<file path="config.mk">
export PLATFORM = asap7
export DESIGN_NAME = uart_frame_io_wrapper_flat
export DESIGN_NICKNAME = d
export VERILOG_FILES = /design/src/rtl/uart_frame_io_wrapper_if.sv /design/src/rtl/uart_frame_io_wrapper.sv /design/src/flat_wrapper.sv
export SDC_FILE = /design/constraint.sdc
export NUM_CORES = 1
export LEC_CHECK = 0
export ABC_AREA = 1
export BUFFER_PORTS_ARGS = -buffer_cell BUFx2_ASAP7_75t_R
export CAP_MARGIN = 20
export CELL_PAD_IN_SITES_DETAIL_PLACEMENT = 1
export CELL_PAD_IN_SITES_GLOBAL_PLACEMENT = 1
export CORE_AREA = 1.5 1.5 8.4 8.6
export CORNER = WC
export DETAILED_ROUTE_END_ITERATION = 10
export DIE_AREA = 0 0 9.9 10.1
export PLACE_DENSITY = 0.81
export SLEW_MARGIN = 30
export SYNTH_ARGS = -nofsm -noshare
export SYNTH_HDL_FRONTEND = slang
export SYNTH_SLANG_ARGS = --single-unit
</file>
<file path="constraint.sdc">
# times in ps, capacitances in fF
create_clock -name clk -period 330 [get_ports clk]
set_input_delay 0 -clock clk [delete_from_list [all_inputs] [get_ports clk]]
set_output_delay 0 -clock clk [all_outputs]
set_load 0.5 [all_outputs]
</file>
<file path="src/rtl/uart_frame_io_wrapper_if.sv">
// Bundles the UART byte-stream side and the compute-core frame side of
// uart_frame_io_wrapper. master = the wrapper, slave = the surrounding environment.
interface uart_frame_io_wrapper_if #(
  parameter int InputBytes  = 1,
  parameter int OutputBytes = 1
);
  logic [7:0]               rx_byte;
  logic                     rx_byte_valid;
  logic [7:0]               tx_byte;
  logic                     tx_byte_valid;
  logic                     tx_byte_ready;
  logic                     clear_to_send_out_n;
  logic [8*InputBytes-1:0]  flat_input;
  logic                     flat_input_valid;
  logic                     flat_input_ready;
  logic [8*OutputBytes-1:0] flat_output;
  logic                     flat_output_valid;
  logic                     flat_output_ready;
  logic                     frame_error;
  logic                     overrun_error;

  modport master (
    input  rx_byte, rx_byte_valid, tx_byte_ready, flat_input_ready,
           flat_output, flat_output_valid,
    output tx_byte, tx_byte_valid, clear_to_send_out_n, flat_input,
           flat_input_valid, flat_output_ready, frame_error, overrun_error
  );

  modport slave (
    output rx_byte, rx_byte_valid, tx_byte_ready, flat_input_ready,
           flat_output, flat_output_valid,
    input  tx_byte, tx_byte_valid, clear_to_send_out_n, flat_input,
           flat_input_valid, flat_output_ready, frame_error, overrun_error
  );
endinterface

</file>
<file path="src/rtl/uart_frame_io_wrapper.sv">
// Assembles multi-byte UART frames for a compute core and serialises its result
// back out LSB byte first, with inter-byte timeout resync and overrun reporting.
module uart_frame_io_wrapper #(
  parameter int InputBytes    = 1,
  parameter int OutputBytes   = 1,
  parameter int TimeoutClocks = 0
) (
  input  logic                   clk,
  input  logic                   rst,
  uart_frame_io_wrapper_if.master bus
);
  localparam int MaxBytes = (InputBytes > OutputBytes) ? InputBytes : OutputBytes;
  localparam int IdxW     = (MaxBytes > 1) ? $clog2(MaxBytes) : 1;
  localparam int TmrW     = (TimeoutClocks > 1) ? $clog2(TimeoutClocks) : 1;
  localparam logic [IdxW-1:0] LastIn  = IdxW'(InputBytes - 1);
  localparam logic [IdxW-1:0] LastOut = IdxW'(OutputBytes - 1);
  localparam logic [IdxW-1:0] IdxOne  = IdxW'(1);
  localparam logic [TmrW-1:0] TmrLast = TmrW'((TimeoutClocks > 0) ? TimeoutClocks - 1 : 0);
  localparam logic [TmrW-1:0] TmrOne  = TmrW'(1);

  typedef enum logic [1:0] {ST_RX, ST_ISSUE, ST_WAIT, ST_TX} state_t;

  state_t                   state_reg, state_next;
  logic [IdxW-1:0]          byte_idx_reg, byte_idx_next;
  logic [TmrW-1:0]          timer_reg, timer_next;
  logic [8*InputBytes-1:0]  flat_input_reg, flat_input_next;
  logic                     flat_input_valid_reg, flat_input_valid_next;
  logic                     flat_output_ready_reg, flat_output_ready_next;
  logic [8*OutputBytes-1:0] tx_shift_reg, tx_shift_next;
  logic                     tx_valid_reg, tx_valid_next;
  logic                     cts_n_reg, cts_n_next;
  logic                     frame_error_reg, frame_error_next;
  logic                     overrun_error_reg, overrun_error_next;

  always_comb begin
    state_next             = state_reg;
    byte_idx_next          = byte_idx_reg;
    timer_next             = timer_reg;
    flat_input_next        = flat_input_reg;
    flat_input_valid_next  = flat_input_valid_reg;
    flat_output_ready_next = flat_output_ready_reg;
    tx_shift_next          = tx_shift_reg;
    tx_valid_next          = tx_valid_reg;
    frame_error_next       = 1'b0;
    overrun_error_next     = 1'b0;

    case (state_reg)
      ST_RX: begin
        if (bus.rx_byte_valid) begin
          // A strobe always wins over a simultaneous timeout expiry.
          flat_input_next[8*byte_idx_reg +: 8] = bus.rx_byte;
          timer_next = '0;
          if (byte_idx_reg == LastIn) begin
            byte_idx_next         = '0;
            flat_input_valid_next = 1'b1;
            state_next            = ST_ISSUE;
          end else begin
            byte_idx_next = byte_idx_reg + IdxOne;
          end
        end else if (TimeoutClocks > 0 && byte_idx_reg != '0) begin
          if (timer_reg == TmrLast) begin
            byte_idx_next    = '0;
            timer_next       = '0;
            frame_error_next = 1'b1;
          end else begin
            timer_next = timer_reg + TmrOne;
          end
        end
      end
      ST_ISSUE: begin
        if (bus.flat_input_ready) begin
          flat_input_valid_next  = 1'b0;
          flat_output_ready_next = 1'b1;
          state_next             = ST_WAIT;
        end
      end
      ST_WAIT: begin
        if (bus.flat_output_valid) begin
          tx_shift_next          = bus.flat_output;
          tx_valid_next          = 1'b1;
          flat_output_ready_next = 1'b0;
          state_next             = ST_TX;
        end
      end
      ST_TX: begin
        if (bus.tx_byte_ready) begin
          tx_shift_next = tx_shift_reg >> 8;
          if (byte_idx_reg == LastOut) begin
            byte_idx_next = '0;
            tx_valid_next = 1'b0;
            state_next    = ST_RX;
          end else begin
            byte_idx_next = byte_idx_reg + IdxOne;
          end
        end
      end
      default: state_next = ST_RX;
    endcase

    // Bytes arriving while the frame is in flight cannot be buffered.
    if (bus.rx_byte_valid && state_reg != ST_RX) begin
      overrun_error_next = 1'b1;
    end

    cts_n_next = (state_next != ST_RX);
  end

  always_ff @(posedge clk) begin
    if (rst) begin
      state_reg             <= ST_RX;
      byte_idx_reg          <= '0;
      timer_reg             <= '0;
      flat_input_reg        <= '0;
      flat_input_valid_reg  <= 1'b0;
      flat_output_ready_reg <= 1'b0;
      tx_shift_reg          <= '0;
      tx_valid_reg          <= 1'b0;
      cts_n_reg             <= 1'b0;
      frame_error_reg       <= 1'b0;
      overrun_error_reg     <= 1'b0;
    end else begin
      state_reg             <= state_next;
      byte_idx_reg          <= byte_idx_next;
      timer_reg             <= timer_next;
      flat_input_reg        <= flat_input_next;
      flat_input_valid_reg  <= flat_input_valid_next;
      flat_output_ready_reg <= flat_output_ready_next;
      tx_shift_reg          <= tx_shift_next;
      tx_valid_reg          <= tx_valid_next;
      cts_n_reg             <= cts_n_next;
      frame_error_reg       <= frame_error_next;
      overrun_error_reg     <= overrun_error_next;
    end
  end

  assign bus.tx_byte             = tx_shift_reg[7:0];
  assign bus.tx_byte_valid       = tx_valid_reg;
  assign bus.clear_to_send_out_n = cts_n_reg;
  assign bus.flat_input          = flat_input_reg;
  assign bus.flat_input_valid    = flat_input_valid_reg;
  assign bus.flat_output_ready   = flat_output_ready_reg;
  assign bus.frame_error         = frame_error_reg;
  assign bus.overrun_error       = overrun_error_reg;
endmodule

</file>
<file path="src/flat_wrapper.sv">
// flat-port wrapper written by rule: the top's interface ports become plain ports
module uart_frame_io_wrapper_flat 
#(
  parameter int InputBytes    = 1,
  parameter int OutputBytes   = 1,
  parameter int TimeoutClocks = 0
)
  (clk, rst, bus_rx_byte, bus_rx_byte_valid, bus_tx_byte_ready, bus_flat_input_ready, bus_flat_output, bus_flat_output_valid, bus_tx_byte, bus_tx_byte_valid, bus_clear_to_send_out_n, bus_flat_input, bus_flat_input_valid, bus_flat_output_ready, bus_frame_error, bus_overrun_error);
  uart_frame_io_wrapper_if #(.InputBytes(InputBytes), .OutputBytes(OutputBytes)) bus_i ();
  input  logic clk;
  input  logic rst;
  input wire logic [$bits(bus_i.rx_byte)-1:0] bus_rx_byte;
  input wire logic [$bits(bus_i.rx_byte_valid)-1:0] bus_rx_byte_valid;
  input wire logic [$bits(bus_i.tx_byte_ready)-1:0] bus_tx_byte_ready;
  input wire logic [$bits(bus_i.flat_input_ready)-1:0] bus_flat_input_ready;
  input wire logic [$bits(bus_i.flat_output)-1:0] bus_flat_output;
  input wire logic [$bits(bus_i.flat_output_valid)-1:0] bus_flat_output_valid;
  output wire logic [$bits(bus_i.tx_byte)-1:0] bus_tx_byte;
  output wire logic [$bits(bus_i.tx_byte_valid)-1:0] bus_tx_byte_valid;
  output wire logic [$bits(bus_i.clear_to_send_out_n)-1:0] bus_clear_to_send_out_n;
  output wire logic [$bits(bus_i.flat_input)-1:0] bus_flat_input;
  output wire logic [$bits(bus_i.flat_input_valid)-1:0] bus_flat_input_valid;
  output wire logic [$bits(bus_i.flat_output_ready)-1:0] bus_flat_output_ready;
  output wire logic [$bits(bus_i.frame_error)-1:0] bus_frame_error;
  output wire logic [$bits(bus_i.overrun_error)-1:0] bus_overrun_error;
  assign bus_i.rx_byte = bus_rx_byte;
  assign bus_i.rx_byte_valid = bus_rx_byte_valid;
  assign bus_i.tx_byte_ready = bus_tx_byte_ready;
  assign bus_i.flat_input_ready = bus_flat_input_ready;
  assign bus_i.flat_output = bus_flat_output;
  assign bus_i.flat_output_valid = bus_flat_output_valid;
  assign bus_tx_byte = bus_i.tx_byte;
  assign bus_tx_byte_valid = bus_i.tx_byte_valid;
  assign bus_clear_to_send_out_n = bus_i.clear_to_send_out_n;
  assign bus_flat_input = bus_i.flat_input;
  assign bus_flat_input_valid = bus_i.flat_input_valid;
  assign bus_flat_output_ready = bus_i.flat_output_ready;
  assign bus_frame_error = bus_i.frame_error;
  assign bus_overrun_error = bus_i.overrun_error;
  uart_frame_io_wrapper #(.InputBytes(InputBytes), .OutputBytes(OutputBytes), .TimeoutClocks(TimeoutClocks)) u_core (.clk(clk), .rst(rst), .bus(bus_i));
endmodule
</file>
<file path="asap7_excerpts/config.mk">
# Excerpt of asap7/config.mk
# A value set with ?= is a default, which the design's own settings replace.
export DONT_USE_CELLS          = *x1p*_ASAP7* *xp*_ASAP7*
export DONT_USE_CELLS          += SDF* ICG*
export IO_PLACER_H             ?= M4
export IO_PLACER_V             ?= M5
export PLACE_DENSITY ?= 0.60
export MIN_ROUTING_LAYER       ?= M2
export MIN_CLK_ROUTING_LAYER   ?= M4
export MAX_ROUTING_LAYER       ?= M7
</file>
<file path="asap7_excerpts/tech.lef">
# Excerpt of asap7/lef/asap7_tech_1x_201209.lef
LAYER M1
  TYPE ROUTING ;
  DIRECTION VERTICAL ;
  PITCH 0.036 ;
  WIDTH 0.018 ;
END M1
LAYER M2
  TYPE ROUTING ;
  DIRECTION HORIZONTAL ;
  WIDTH 0.018 ;
  PITCH 0.045 0.036 ;
END M2
LAYER M3
  TYPE ROUTING ;
  DIRECTION VERTICAL ;
  PITCH 0.036 ;
  WIDTH 0.018 ;
END M3
LAYER M4
  TYPE ROUTING ;
  DIRECTION HORIZONTAL ;
  PITCH 0.048 ;
  WIDTH 0.024 ;
END M4
LAYER M5
  TYPE ROUTING ;
  DIRECTION VERTICAL ;
  PITCH 0.048 ;
  WIDTH 0.024 ;
END M5
LAYER M6
  TYPE ROUTING ;
  DIRECTION HORIZONTAL ;
  PITCH 0.064 ;
  WIDTH 0.032 ;
END M6
LAYER M7
  TYPE ROUTING ;
  DIRECTION VERTICAL ;
  PITCH 0.064 ;
  WIDTH 0.032 ;
  TYPE ROUTING ;
  DIRECTION VERTICAL ;
END M7
# Excerpt of asap7/lef/asap7sc7p5t_28_R_1x_220121a.lef
SITE asap7sc7p5t
  CLASS CORE ;
  SIZE 0.054 BY 0.270 ;
END asap7sc7p5t
</file>
<file path="asap7_excerpts/setRC.tcl">
# Excerpt of asap7/setRC.tcl
# kohm/um and fF/um, for estimates until the routed wires are extracted.
set_layer_rc -layer M2 -resistance 4.62311E-02 -capacitance 1.84542E-01
set_layer_rc -layer M3 -resistance 3.63251E-02 -capacitance 1.53955E-01
set_layer_rc -layer M4 -resistance 2.03083E-02 -capacitance 1.89434E-01
set_layer_rc -layer M5 -resistance 1.93005E-02 -capacitance 1.71593E-01
set_layer_rc -layer M6 -resistance 1.18619E-02 -capacitance 1.76146E-01
set_layer_rc -layer M7 -resistance 1.25311E-02 -capacitance 1.47030E-01
set_wire_rc -signal -resistance 3.23151E-02 -capacitance 1.73323E-01
set_wire_rc -clock -resistance 5.13971E-02 -capacitance 1.44549E-01
</file>
<file path="asap7_excerpts/cells.lib">
/* Excerpt of the cell library that the flow read, with its values unchanged. Cells: for some kinds
   of gate, the type with the most instances after synthesis. Some cells of the worst setup path
   after layout are included. Delay tables are given for some arcs of that path, cut to the rows and
   columns near its slews and loads. Of an arc's conditions, only those that set its delay on the
   path are kept. The other tables are samples, cut to their first index points. All files have the
   units and conditions of the first. Other cells, attributes and tables are omitted. */
/* asap7/lib/NLDM/asap7sc7p5t_AO_RVT_SS_nldm_211120.lib.gz */
library (asap7sc7p5t_AO_RVT_SS_nldm_211120) {
  delay_model : table_lookup;
  capacitive_load_unit (1,ff);
  leakage_power_unit : "1pW";
  time_unit : "1ps";
  voltage_unit : "1V";
  nom_temperature : 100;
  nom_voltage : 0.63;
  operating_conditions (PVT_0P63V_100C) {
    process : 1;
    temperature : 100;
    voltage : 0.63;
  }
  cell (AOI21x1_ASAP7_75t_R) {
    area : 0.11664;
    leakage_power () {
      value : 1808.77;
    }
    pin (Y) {
      direction : output;
      function : "(!A1 * !B) + (!A2 * !B)";
    }
    pin (A1) {
      direction : input;
      capacitance : 1.02945;
    }
    pin (A2) {
      direction : input;
      capacitance : 0.885352;
    }
    pin (B) {
      direction : input;
      capacitance : 1.06635;
    }
  }
}
/* asap7/lib/NLDM/asap7sc7p5t_INVBUF_RVT_SS_nldm_220122.lib.gz */
library (asap7sc7p5t_INVBUF_RVT_SS_nldm_211120) {
  lu_table_template (delay_template_7x7_x1) {
    variable_1 : input_net_transition;
    variable_2 : total_output_net_capacitance;
  }
  cell (BUFx2_ASAP7_75t_R) {
    area : 0.0729;
    pin (Y) {
      direction : output;
      function : "A";
      timing () {
        related_pin : "A";
        timing_sense : positive_unate;
        timing_type : combinational;
        cell_rise (delay_template_7x7_x1) {
          index_1 ("20, 40, 80");
          index_2 ("1.44, 2.88");
          values ( \
            "29.897, 35.1704", \
            "36.702, 41.9959", \
            "46.8935, 52.3365" \
          );
        }
      }
    }
    pin (A) {
      direction : input;
      capacitance : 0.5065;
    }
  }
  cell (BUFx6f_ASAP7_75t_R) {
    area : 0.1458;
    pin (Y) {
      direction : output;
      function : "A";
      timing () {
        related_pin : "A";
        timing_sense : positive_unate;
        timing_type : combinational;
        cell_rise (delay_template_7x7_x1) {
          index_1 ("20, 40");
          index_2 ("2.88, 5.76");
          values ( \
            "26.0903, 29.8465", \
            "32.6793, 36.4116" \
          );
        }
      }
    }
    pin (A) {
      direction : input;
      capacitance : 1.11924;
    }
  }
  cell (INVx1_ASAP7_75t_R) {
    area : 0.04374;
    leakage_power () {
      value : 707.158;
    }
    pin (Y) {
      direction : output;
      function : "!A";
    }
    pin (A) {
      direction : input;
      capacitance : 0.578766;
    }
  }
}
/* asap7/lib/NLDM/asap7sc7p5t_OA_RVT_SS_nldm_211120.lib.gz */
library (asap7sc7p5t_OA_RVT_SS_nldm_211120) {
  lu_table_template (delay_template_7x7_x1) {
    variable_1 : input_net_transition;
    variable_2 : total_output_net_capacitance;
  }
  power_lut_template (power_template_7x7_x1) {
    variable_1 : input_transition_time;
    variable_2 : total_output_net_capacitance;
  }
  cell (OA21x2_ASAP7_75t_R) {
    area : 0.10206;
    leakage_power () {
      value : 2495.68;
    }
    pin (Y) {
      direction : output;
      function : "(A1 * B) + (A2 * B)";
      timing () {
        related_pin : "A1";
        timing_sense : positive_unate;
        timing_type : combinational;
        cell_rise (delay_template_7x7_x1) {
          index_1 ("10, 20, 40");
          index_2 ("1.44, 2.88");
          values ( \
            "31.7284, 37.5386", \
            "35.1807, 40.9632", \
            "41.7221, 47.4843" \
          );
        }
      }
      timing () {
        related_pin : "B";
        timing_sense : positive_unate;
        timing_type : combinational;
        when : "(A1 * !A2)";
        cell_rise (delay_template_7x7_x1) {
          index_1 ("10, 20");
          index_2 ("1.44, 2.88, 5.76");
          values ( \
            "32.7354, 38.5181, 48.6489", \
            "35.238, 41.0318, 51.1656" \
          );
        }
      }
      internal_power () {
        related_pin : "B";
        when : "(!A1 * A2)";
        rise_power (power_template_7x7_x1) {
          index_1 ("5, 10");
          index_2 ("1.44, 2.88");
          values ( \
            "0.137654, 0.143701", \
            "0.135728, 0.141562" \
          );
        }
      }
    }
    pin (A1) {
      direction : input;
      capacitance : 0.513005;
    }
    pin (A2) {
      direction : input;
      capacitance : 0.542924;
    }
    pin (B) {
      direction : input;
      capacitance : 0.531608;
    }
  }
}
/* asap7/lib/NLDM/asap7sc7p5t_SEQ_RVT_SS_nldm_220123.lib */
library (asap7sc7p5t_SEQ_RVT_SS_nldm_220123) {
  lu_table_template (delay_template_7x7) {
    variable_1 : input_net_transition;
    variable_2 : total_output_net_capacitance;
  }
  power_lut_template (passive_power_template_7x1) {
    variable_1 : input_transition_time;
  }
  cell (DFFHQNx1_ASAP7_75t_R) {
    area : 0.2916;
    leakage_power () {
      value : 3148.24;
    }
    pin (QN) {
      direction : output;
      function : "IQN";
      timing () {
        related_pin : "CLK";
        timing_sense : non_unate;
        timing_type : rising_edge;
        cell_rise (delay_template_7x7) {
          index_1 ("40, 80");
          index_2 ("2.88, 5.76");
          values ( \
            "101.323, 122.435", \
            "111.686, 132.8" \
          );
        }
      }
    }
    pin (CLK) {
      direction : input;
      capacitance : 0.446638;
      internal_power () {
        when : "(!D * !QN)";
        fall_power (passive_power_template_7x1) {
          index_1 ("5, 10, 20");
          values ( \
            "0.451302, 0.449199, 0.445102" \
          );
        }
      }
    }
    pin (D) {
      direction : input;
      capacitance : 0.524726;
    }
    ff (IQN,IQNN) {
      clocked_on : "CLK";
      next_state : "!D";
    }
  }
}
/* asap7/lib/NLDM/asap7sc7p5t_SIMPLE_RVT_SS_nldm_211120.lib.gz */
library (asap7sc7p5t_SIMPLE_RVT_SS_nldm_211120) {
  lu_table_template (delay_template_7x7_x1) {
    variable_1 : input_net_transition;
    variable_2 : total_output_net_capacitance;
  }
  cell (AND3x2_ASAP7_75t_R) {
    area : 0.10206;
    pin (Y) {
      direction : output;
      function : "(A * B * C)";
      timing () {
        related_pin : "B";
        timing_sense : positive_unate;
        timing_type : combinational;
        cell_rise (delay_template_7x7_x1) {
          index_1 ("10, 20, 40");
          index_2 ("1.44, 2.88, 5.76");
          values ( \
            "41.8986, 48.5361, 59.5982", \
            "44.3082, 50.9473, 62.0033", \
            "49.2692, 55.7519, 66.7686" \
          );
        }
      }
    }
    pin (A) {
      direction : input;
      capacitance : 0.548068;
    }
    pin (B) {
      direction : input;
      capacitance : 0.509482;
    }
    pin (C) {
      direction : input;
      capacitance : 0.542222;
    }
  }
  cell (NAND2x1_ASAP7_75t_R) {
    area : 0.08748;
    leakage_power () {
      value : 1019.9;
    }
    pin (Y) {
      direction : output;
      function : "(!A) + (!B)";
    }
    pin (A) {
      direction : input;
      capacitance : 0.924899;
    }
    pin (B) {
      direction : input;
      capacitance : 0.924444;
    }
  }
}
</file>
Word level (Yosys, flattened, before mapping) --
Cells that the tools add are included.
Storage, ports and cells: flip-flop bits (word level) 24, latch bits 0, RAM bits 0, bits in read-only memories 0, output and inout port bits 22, logic and storage cells 63, memories kept 0
Operators by class: $add $sub $neg 2, multiply operators 0, div/mod/pow operators 0, magnitude comparators 0, eq/ne operators 9, shifts and indexed selects 2, multiplexer cells 27, bitwise gates (word level) 0, reductions and logical operators 14
Operator list (count):
- $neg 4->34 | 1
- $shift 8x34->8 const A | 1
- $shiftx 8x34->8 | 1
- $mux 8 | 2
- $pmux 8 s2 | 1
- $mux 1 | 12
- $mux 2 | 6
- $ne 2x2->1 const B | 6
- $reduce_bool 2->1 | 6
- $reduce_and 3->1 | 3
- $bwmux 8 | 1
- $pmux 1 s2 | 4
- $pmux 2 s4 | 1
- $reduce_and 4->1 | 2
- $eq 2x2->1 const B | 2
- $eq 2x1->1 const B | 1
- $logic_not 2->1 | 1
- $reduce_and 2->1 | 1
- $add 1x1->1 const B | 1
- $logic_and 1x1->1 | 1

Logic depth before layout (Yosys ltp) --
depth after elaboration 4, gate-level depth with buffers 6, mapped depth without buffers 6

Worst setup path after synthesis --
Ideal clock, no wire load.
kind register to register, start reg u_core.state_reg[1], end reg u_core.tx_shift_reg[1], in the netlist u_core.bus.tx_byte[1], arrival 321.9 ps, setup slack -21.9 ps, cell stages (with the launch flop) 7, buffers on the path 0, period minus slack after synthesis 351.9 ps, path through DFFHQNx1 -> INVx4 -> NAND3x2 -> INVx5 -> AOI21x1 -> NAND2x1 -> AOI21x1
Between the ends: word-level cells in the longest chain between the ends 3, elaborated cells on any way between the ends 7
RTL lines:
- from (decl) | line uart_frame_io_wrapper.sv:23 | state_t state_reg, state_next;
- from (signal assigned) | line uart_frame_io_wrapper.sv:122 | state_reg <= state_next;
- $eq 2x2->1 | line uart_frame_io_wrapper.sv:47 | case (state_reg)
- $ne 2x2->1 (no line) or $reduce_bool 2->1 (tied branches)
- $reduce_and 3->1 (no line)
- to (signal assigned) | line uart_frame_io_wrapper.sv:128 | tx_shift_reg <= tx_shift_next;
- to (decl) | line uart_frame_io_wrapper.sv:29 | logic [8*OutputBytes-1:0] tx_shift_reg, tx_shift_next;
Several ways; a longest one is shown, not always the timed one. A chain may end at the register's enable or synchronous reset.

Worst setup path in the final report --
start reg u_core.state_reg[1], end reg u_core.flat_input_reg[3], in the netlist u_core.bus.flat_input[3]
Between the ends: word-level cells in the longest chain between the ends 2
RTL lines:
- $logic_not 2->1 | line uart_frame_io_wrapper.sv:47
- $reduce_and 2->1 (no line)
- to (signal assigned) | line uart_frame_io_wrapper.sv:125 | flat_input_reg <= flat_input_next;
- to (decl) | line uart_frame_io_wrapper.sv:26 | logic [8*InputBytes-1:0] flat_input_reg, flat_input_next;
No other way between the ends.

The excerpt's cells in the synthesized netlist --
Cells by type:
- INVx1 | count 29, area of all instances 1.268 um^2
- DFFHQNx1 | count 23, area of all instances 6.707 um^2
- OA21x2 | count 17, area of all instances 1.735 um^2
- NAND2x1 | count 16, area of all instances 1.400 um^2
- AOI21x1 | count 13, area of all instances 1.516 um^2
- BUFx2 | count 4, area of all instances 0.292 um^2
- types not in the excerpt (11) | count 20, area of all instances 2.027 um^2
- all cells | count 122, area of all instances 14.944 um^2

Cell delays on the worst setup path of the routed design --
Loads are pin plus wire capacitance. Wire resistance can move a delay away from a plain table lookup.
Start of the path: kind register to register, launch clock arrival 73.0 ps
Arcs:
- DFFHQNx1 | timing arc CLK -> QN, edge in and out rise -> rise, input wire delay 0.0 ps, slew at the input 62.2 ps, load capacitance 3.54 fF, arc delay 111.8 ps, arrival at the output 184.7 ps
- BUFx2 | timing arc A -> Y, edge in and out rise -> rise, input wire delay 0.4 ps, slew at the input 69.0 ps, load capacitance 0.66 fF, arc delay 41.2 ps, arrival at the output 226.3 ps
- AND3x2 | timing arc B -> Y, edge in and out rise -> rise, input wire delay 0.1 ps, slew at the input 13.5 ps, load capacitance 3.61 fF, arc delay 52.1 ps, arrival at the output 278.4 ps
- BUFx6f | timing arc A -> Y, edge in and out rise -> rise, input wire delay 0.3 ps, slew at the input 38.6 ps, load capacitance 4.90 fF, arc delay 34.6 ps, arrival at the output 313.3 ps
- OA21x2 | timing arc A1 -> Y, edge in and out rise -> rise, input wire delay 0.6 ps, slew at the input 19.0 ps, load capacitance 0.73 fF, arc delay 32.0 ps, arrival at the output 345.8 ps
- OA21x2 | timing arc B -> Y, edge in and out rise -> rise, input wire delay 0.1 ps, slew at the input 16.4 ps, load capacitance 0.73 fF, arc delay 31.5 ps, arrival at the output 377.4 ps
End of the path: arrival 377.4 ps, data required time 390.2 ps, setup slack 12.8 ps

==> results.md <==
* Result of the run: complete, no violations
* Number of filler instances in the final layout at around 350
* Starting density of the core at 32.3%
* First-pass GRT wire length at between 600 and 700 um
* Power per standard cell area at approximately 6300 nW/um2
* H-tree levels at 1
* Wire length per cell after detailed routing at 1.56 um
* Most frequent cells in the layout: BUFx2_ASAP7_75t_R (93), INVx1_ASAP7_75t_R (29), DFFHQNx1_ASAP7_75t_R (23)
* Final WS setup at 12.8 ps
* Busiest grt layer: M3
* Maximum VDD drop at around 1.8 mV
* Arrival time worst endpoint at ~380 ps
* Post-route antenna net violation count at 0
* Switching power of the nets at between 0.03 and 0.04 mW
* Worst min path class: input pin to flip-flop
* Mean instance size in the synthesized netlist at 0.122 um2
* Max Slew Vio Count at 0
* IO Pins at 44
* Startpoint class of the critical path: flip-flop
* Pre-CTS worst setup slack at 5.89 ps
* Most common cell after layout, fill and taps aside: BUFx2_ASAP7_75t_R
* M2 Track Usage GR at about 9.0%
* Pin count of the biggest net entering global routing at 14
* Overflow left after global routing at 0
* Fraction of layout instances using a drive strength above 1 at roughly 56%
* Fin area at 23.5 um2
* Post-Syn Area at 14.9 um2
* Synth warnings at 1
* Area taken by flip-flops and latches at 6.71 um2
* Number of nets in the synthesized netlist at between 100 and 150
* Cell at the root of the clock tree: BUFx2_ASAP7_75t_R
* Total wirelength of the detailed-routed design at a little over 400 um
* RePlAce Congestion at 0.502
* Final antenna diode count at 0
* Worst stage delay on the critical path at 112 ps
* M3 Use GR at 12.4%
* Period minus WS final at 317 ps
* Via count of the first global-routing pass at about 1.4k
* Placeable core region at 46.3 um2
* Synth area leaders: DFFHQNx1_ASAP7_75t_R (45%), OA21x2_ASAP7_75t_R (12%), AOI21x1_ASAP7_75t_R (10%), NAND2x1_ASAP7_75t_R (9.4%), INVx1_ASAP7_75t_R (8.5%)
* Die Height at 10.1 um
* Proportion of power drawn by the clock network at 25.4%
* Final number of hold-violating endpoints at 0
* Max stage delay cell, worst path: DFFHQNx1_ASAP7_75t_R
* Area growth syn-to-layout at 57.0%
* Detailed router's first-iteration violation count at 12
* Worst hold slack after final layout at 5.41 ps
* CP Max Fanout at 8
* DRC violations left at 0
* Total routing usage reported by global routing at 5.36%
* Max Freq at approximately 3200 MHz
* Relative contribution of sequential cells to total power at 49.2%
* Die outline area at 100 um2
* Multi-input gate area in the final layout at approximately 6.4 um2
* Unique cell type count in the Yosys netlist at 17
* Maximum number of buffers from clock root to sink at 2
* M4 usage in global routing at under 10%
* Post-synth top area cell: DFFHQNx1_ASAP7_75t_R
* Number of iterations in the first detailed-routing pass at 4
* Leakage power total at 297 nW
* Synthesized netlist cell count at 122
* Internal at 0.109 mW
* Area share of the largest cell type after synthesis at 44.9%
* Combinational power share at roughly 26%
* Number of rows in the core area at 25
* Power consumption at 0.148 mW
* Clock tree from TritonCTS: built
* Headroom to the max-slew limit at 62.1%
* Number of buffers inserted during clock tree synthesis at 3
* Class of the most critical setup path: flip-flop to flip-flop
* Via density per instance at roughly 4.9
* Cell chain of the critical path: BUFx2, AND3x2, BUFx6f, OA21x2, OA21x2
* Post-placement cell area at roughly 20 um2
* DIE WIDTH at about 9.9 um
* Number of port buffers at 42
* Setup clock skew after layout at 6.46 ps
* Final period utilization at 96.1%
* Sum Neg Setup Slack at 0 ps
* Via count of the routed design at 1296
* Critical path required time at 390 ps
* Share of the yosys chip area belonging to registers at 44.9%
* Post-detailed-placement half-perimeter wirelength at 287 um
* Total number of clock tree sinks at 23
* Transition time at the pin with the least slew margin at 121 ps
* Count of endpoints failing setup in the final report at 0
* Net switching fraction of the power at 25.8%
* Most common cell type on the critical path: OA21x2_ASAP7_75t_R
* Source-to-sink clock delay at the later pin of the worst-skew pair at 73 ps
* RSZ-0062 raised after global routing: no
* Post-synthesis sequential element count at 23
* Max-cap violation count at 0
* CTS clock-pin slew for the worst setup and hold paths at 62 ps
* Critical path endpoint category: flip-flop
* Number of nets in the final layout at 237
[synth_stat cells]
cell                  number
AND3x1_ASAP7_75t_R         2
BUFx4f_ASAP7_75t_R         1
NAND3x1_ASAP7_75t_R        1
NOR2x1_ASAP7_75t_R         4
INVx5_ASAP7_75t_R          1
NAND3x2_ASAP7_75t_R        1
BUFx2_ASAP7_75t_R          4
OA21x2_ASAP7_75t_R        17
AO21x1_ASAP7_75t_R         2
NAND2x1_ASAP7_75t_R       16
INVx1_ASAP7_75t_R         29
AND2x2_ASAP7_75t_R         1
INVx4_ASAP7_75t_R          1
AOI21x1_ASAP7_75t_R       13
DFFHQNx1_ASAP7_75t_R      23
OR3x1_ASAP7_75t_R          5
TIELOx1_ASAP7_75t_R        1
[metal layers]
layer  share of wire, %  routed length, um
M2                   34                140
M3                   52                215
M4                   12                 49
M5                  1.9                  8
M6                    0                  0
M7                    0                  0
[path summary, 6_finish.rpt]
kind                         start                       end  slack (ps)  cells past startpoint
max            u_core.state_reg[1]  u_core.bus.flat_input[3]          13                      5
min reg2reg  u_core.bus.tx_byte[6]     u_core.bus.tx_byte[6]         103                      3
min                 bus_rx_byte[5]  u_core.bus.flat_input[5]           5                      4
max reg2reg    u_core.state_reg[1]  u_core.bus.flat_input[3]          13                      5
[layout make-up]
class	instances	share of cell area (%)
Timing Repair Buffer	93	29.7
Sequential cell	23	28.6
Clock buffer	4	1.80
Tie cell	1	0.186
Inverter	31	6.22
Tap cell	50	6.22
Multi-Input combinational cell	62	27.3
[metrics by stage]
step / cells / util [%]
finish: 264 / 50.7
global placement: 215 / 42.3
CTS: 264 / 50.3
detailed placement: 215 / 42.3
global route: 264 / 50.7
floorplan: 122 / -
[worst max-delay path: cells and delay by family (launching register included)]
kind                   cells  cell delay (ps)
flip-flops                 1              112
AND/OR/NAND/NOR            1               52
AO/OA/AOI/OAI              2               63
buffers and inverters      2               76
[what timing repair did]
item                       in CTS  in global routing
setup buffers                   1                  0
hold buffers                   44                  0
setup endpoints to repair       2                 11
hold endpoints to repair       22                  0
resized for setup               1                  4
[power groups by stage]
stage	Sequential [mW]	Clock, mW	Combinational [mW]
final	0.0726	0.0374	0.0376
after global routing	0.0729	0.0398	0.0398
after CTS	0.0725	0.0380	0.0371
after detailed placement	0.0753	0	0.0303
after global placement	0.0752	0	0.0298
after floorplan	0.0753	0	0.0196
[cells by family after synthesis]
logic type,synth area share [%]
AO/OA/AOI/OAI,22.9
buffers and inverters,12.5
flip-flops,44.9
AND/OR/NAND/NOR,19.4
other,0.293
Note: power is estimated with default switching activity, not from simulation.
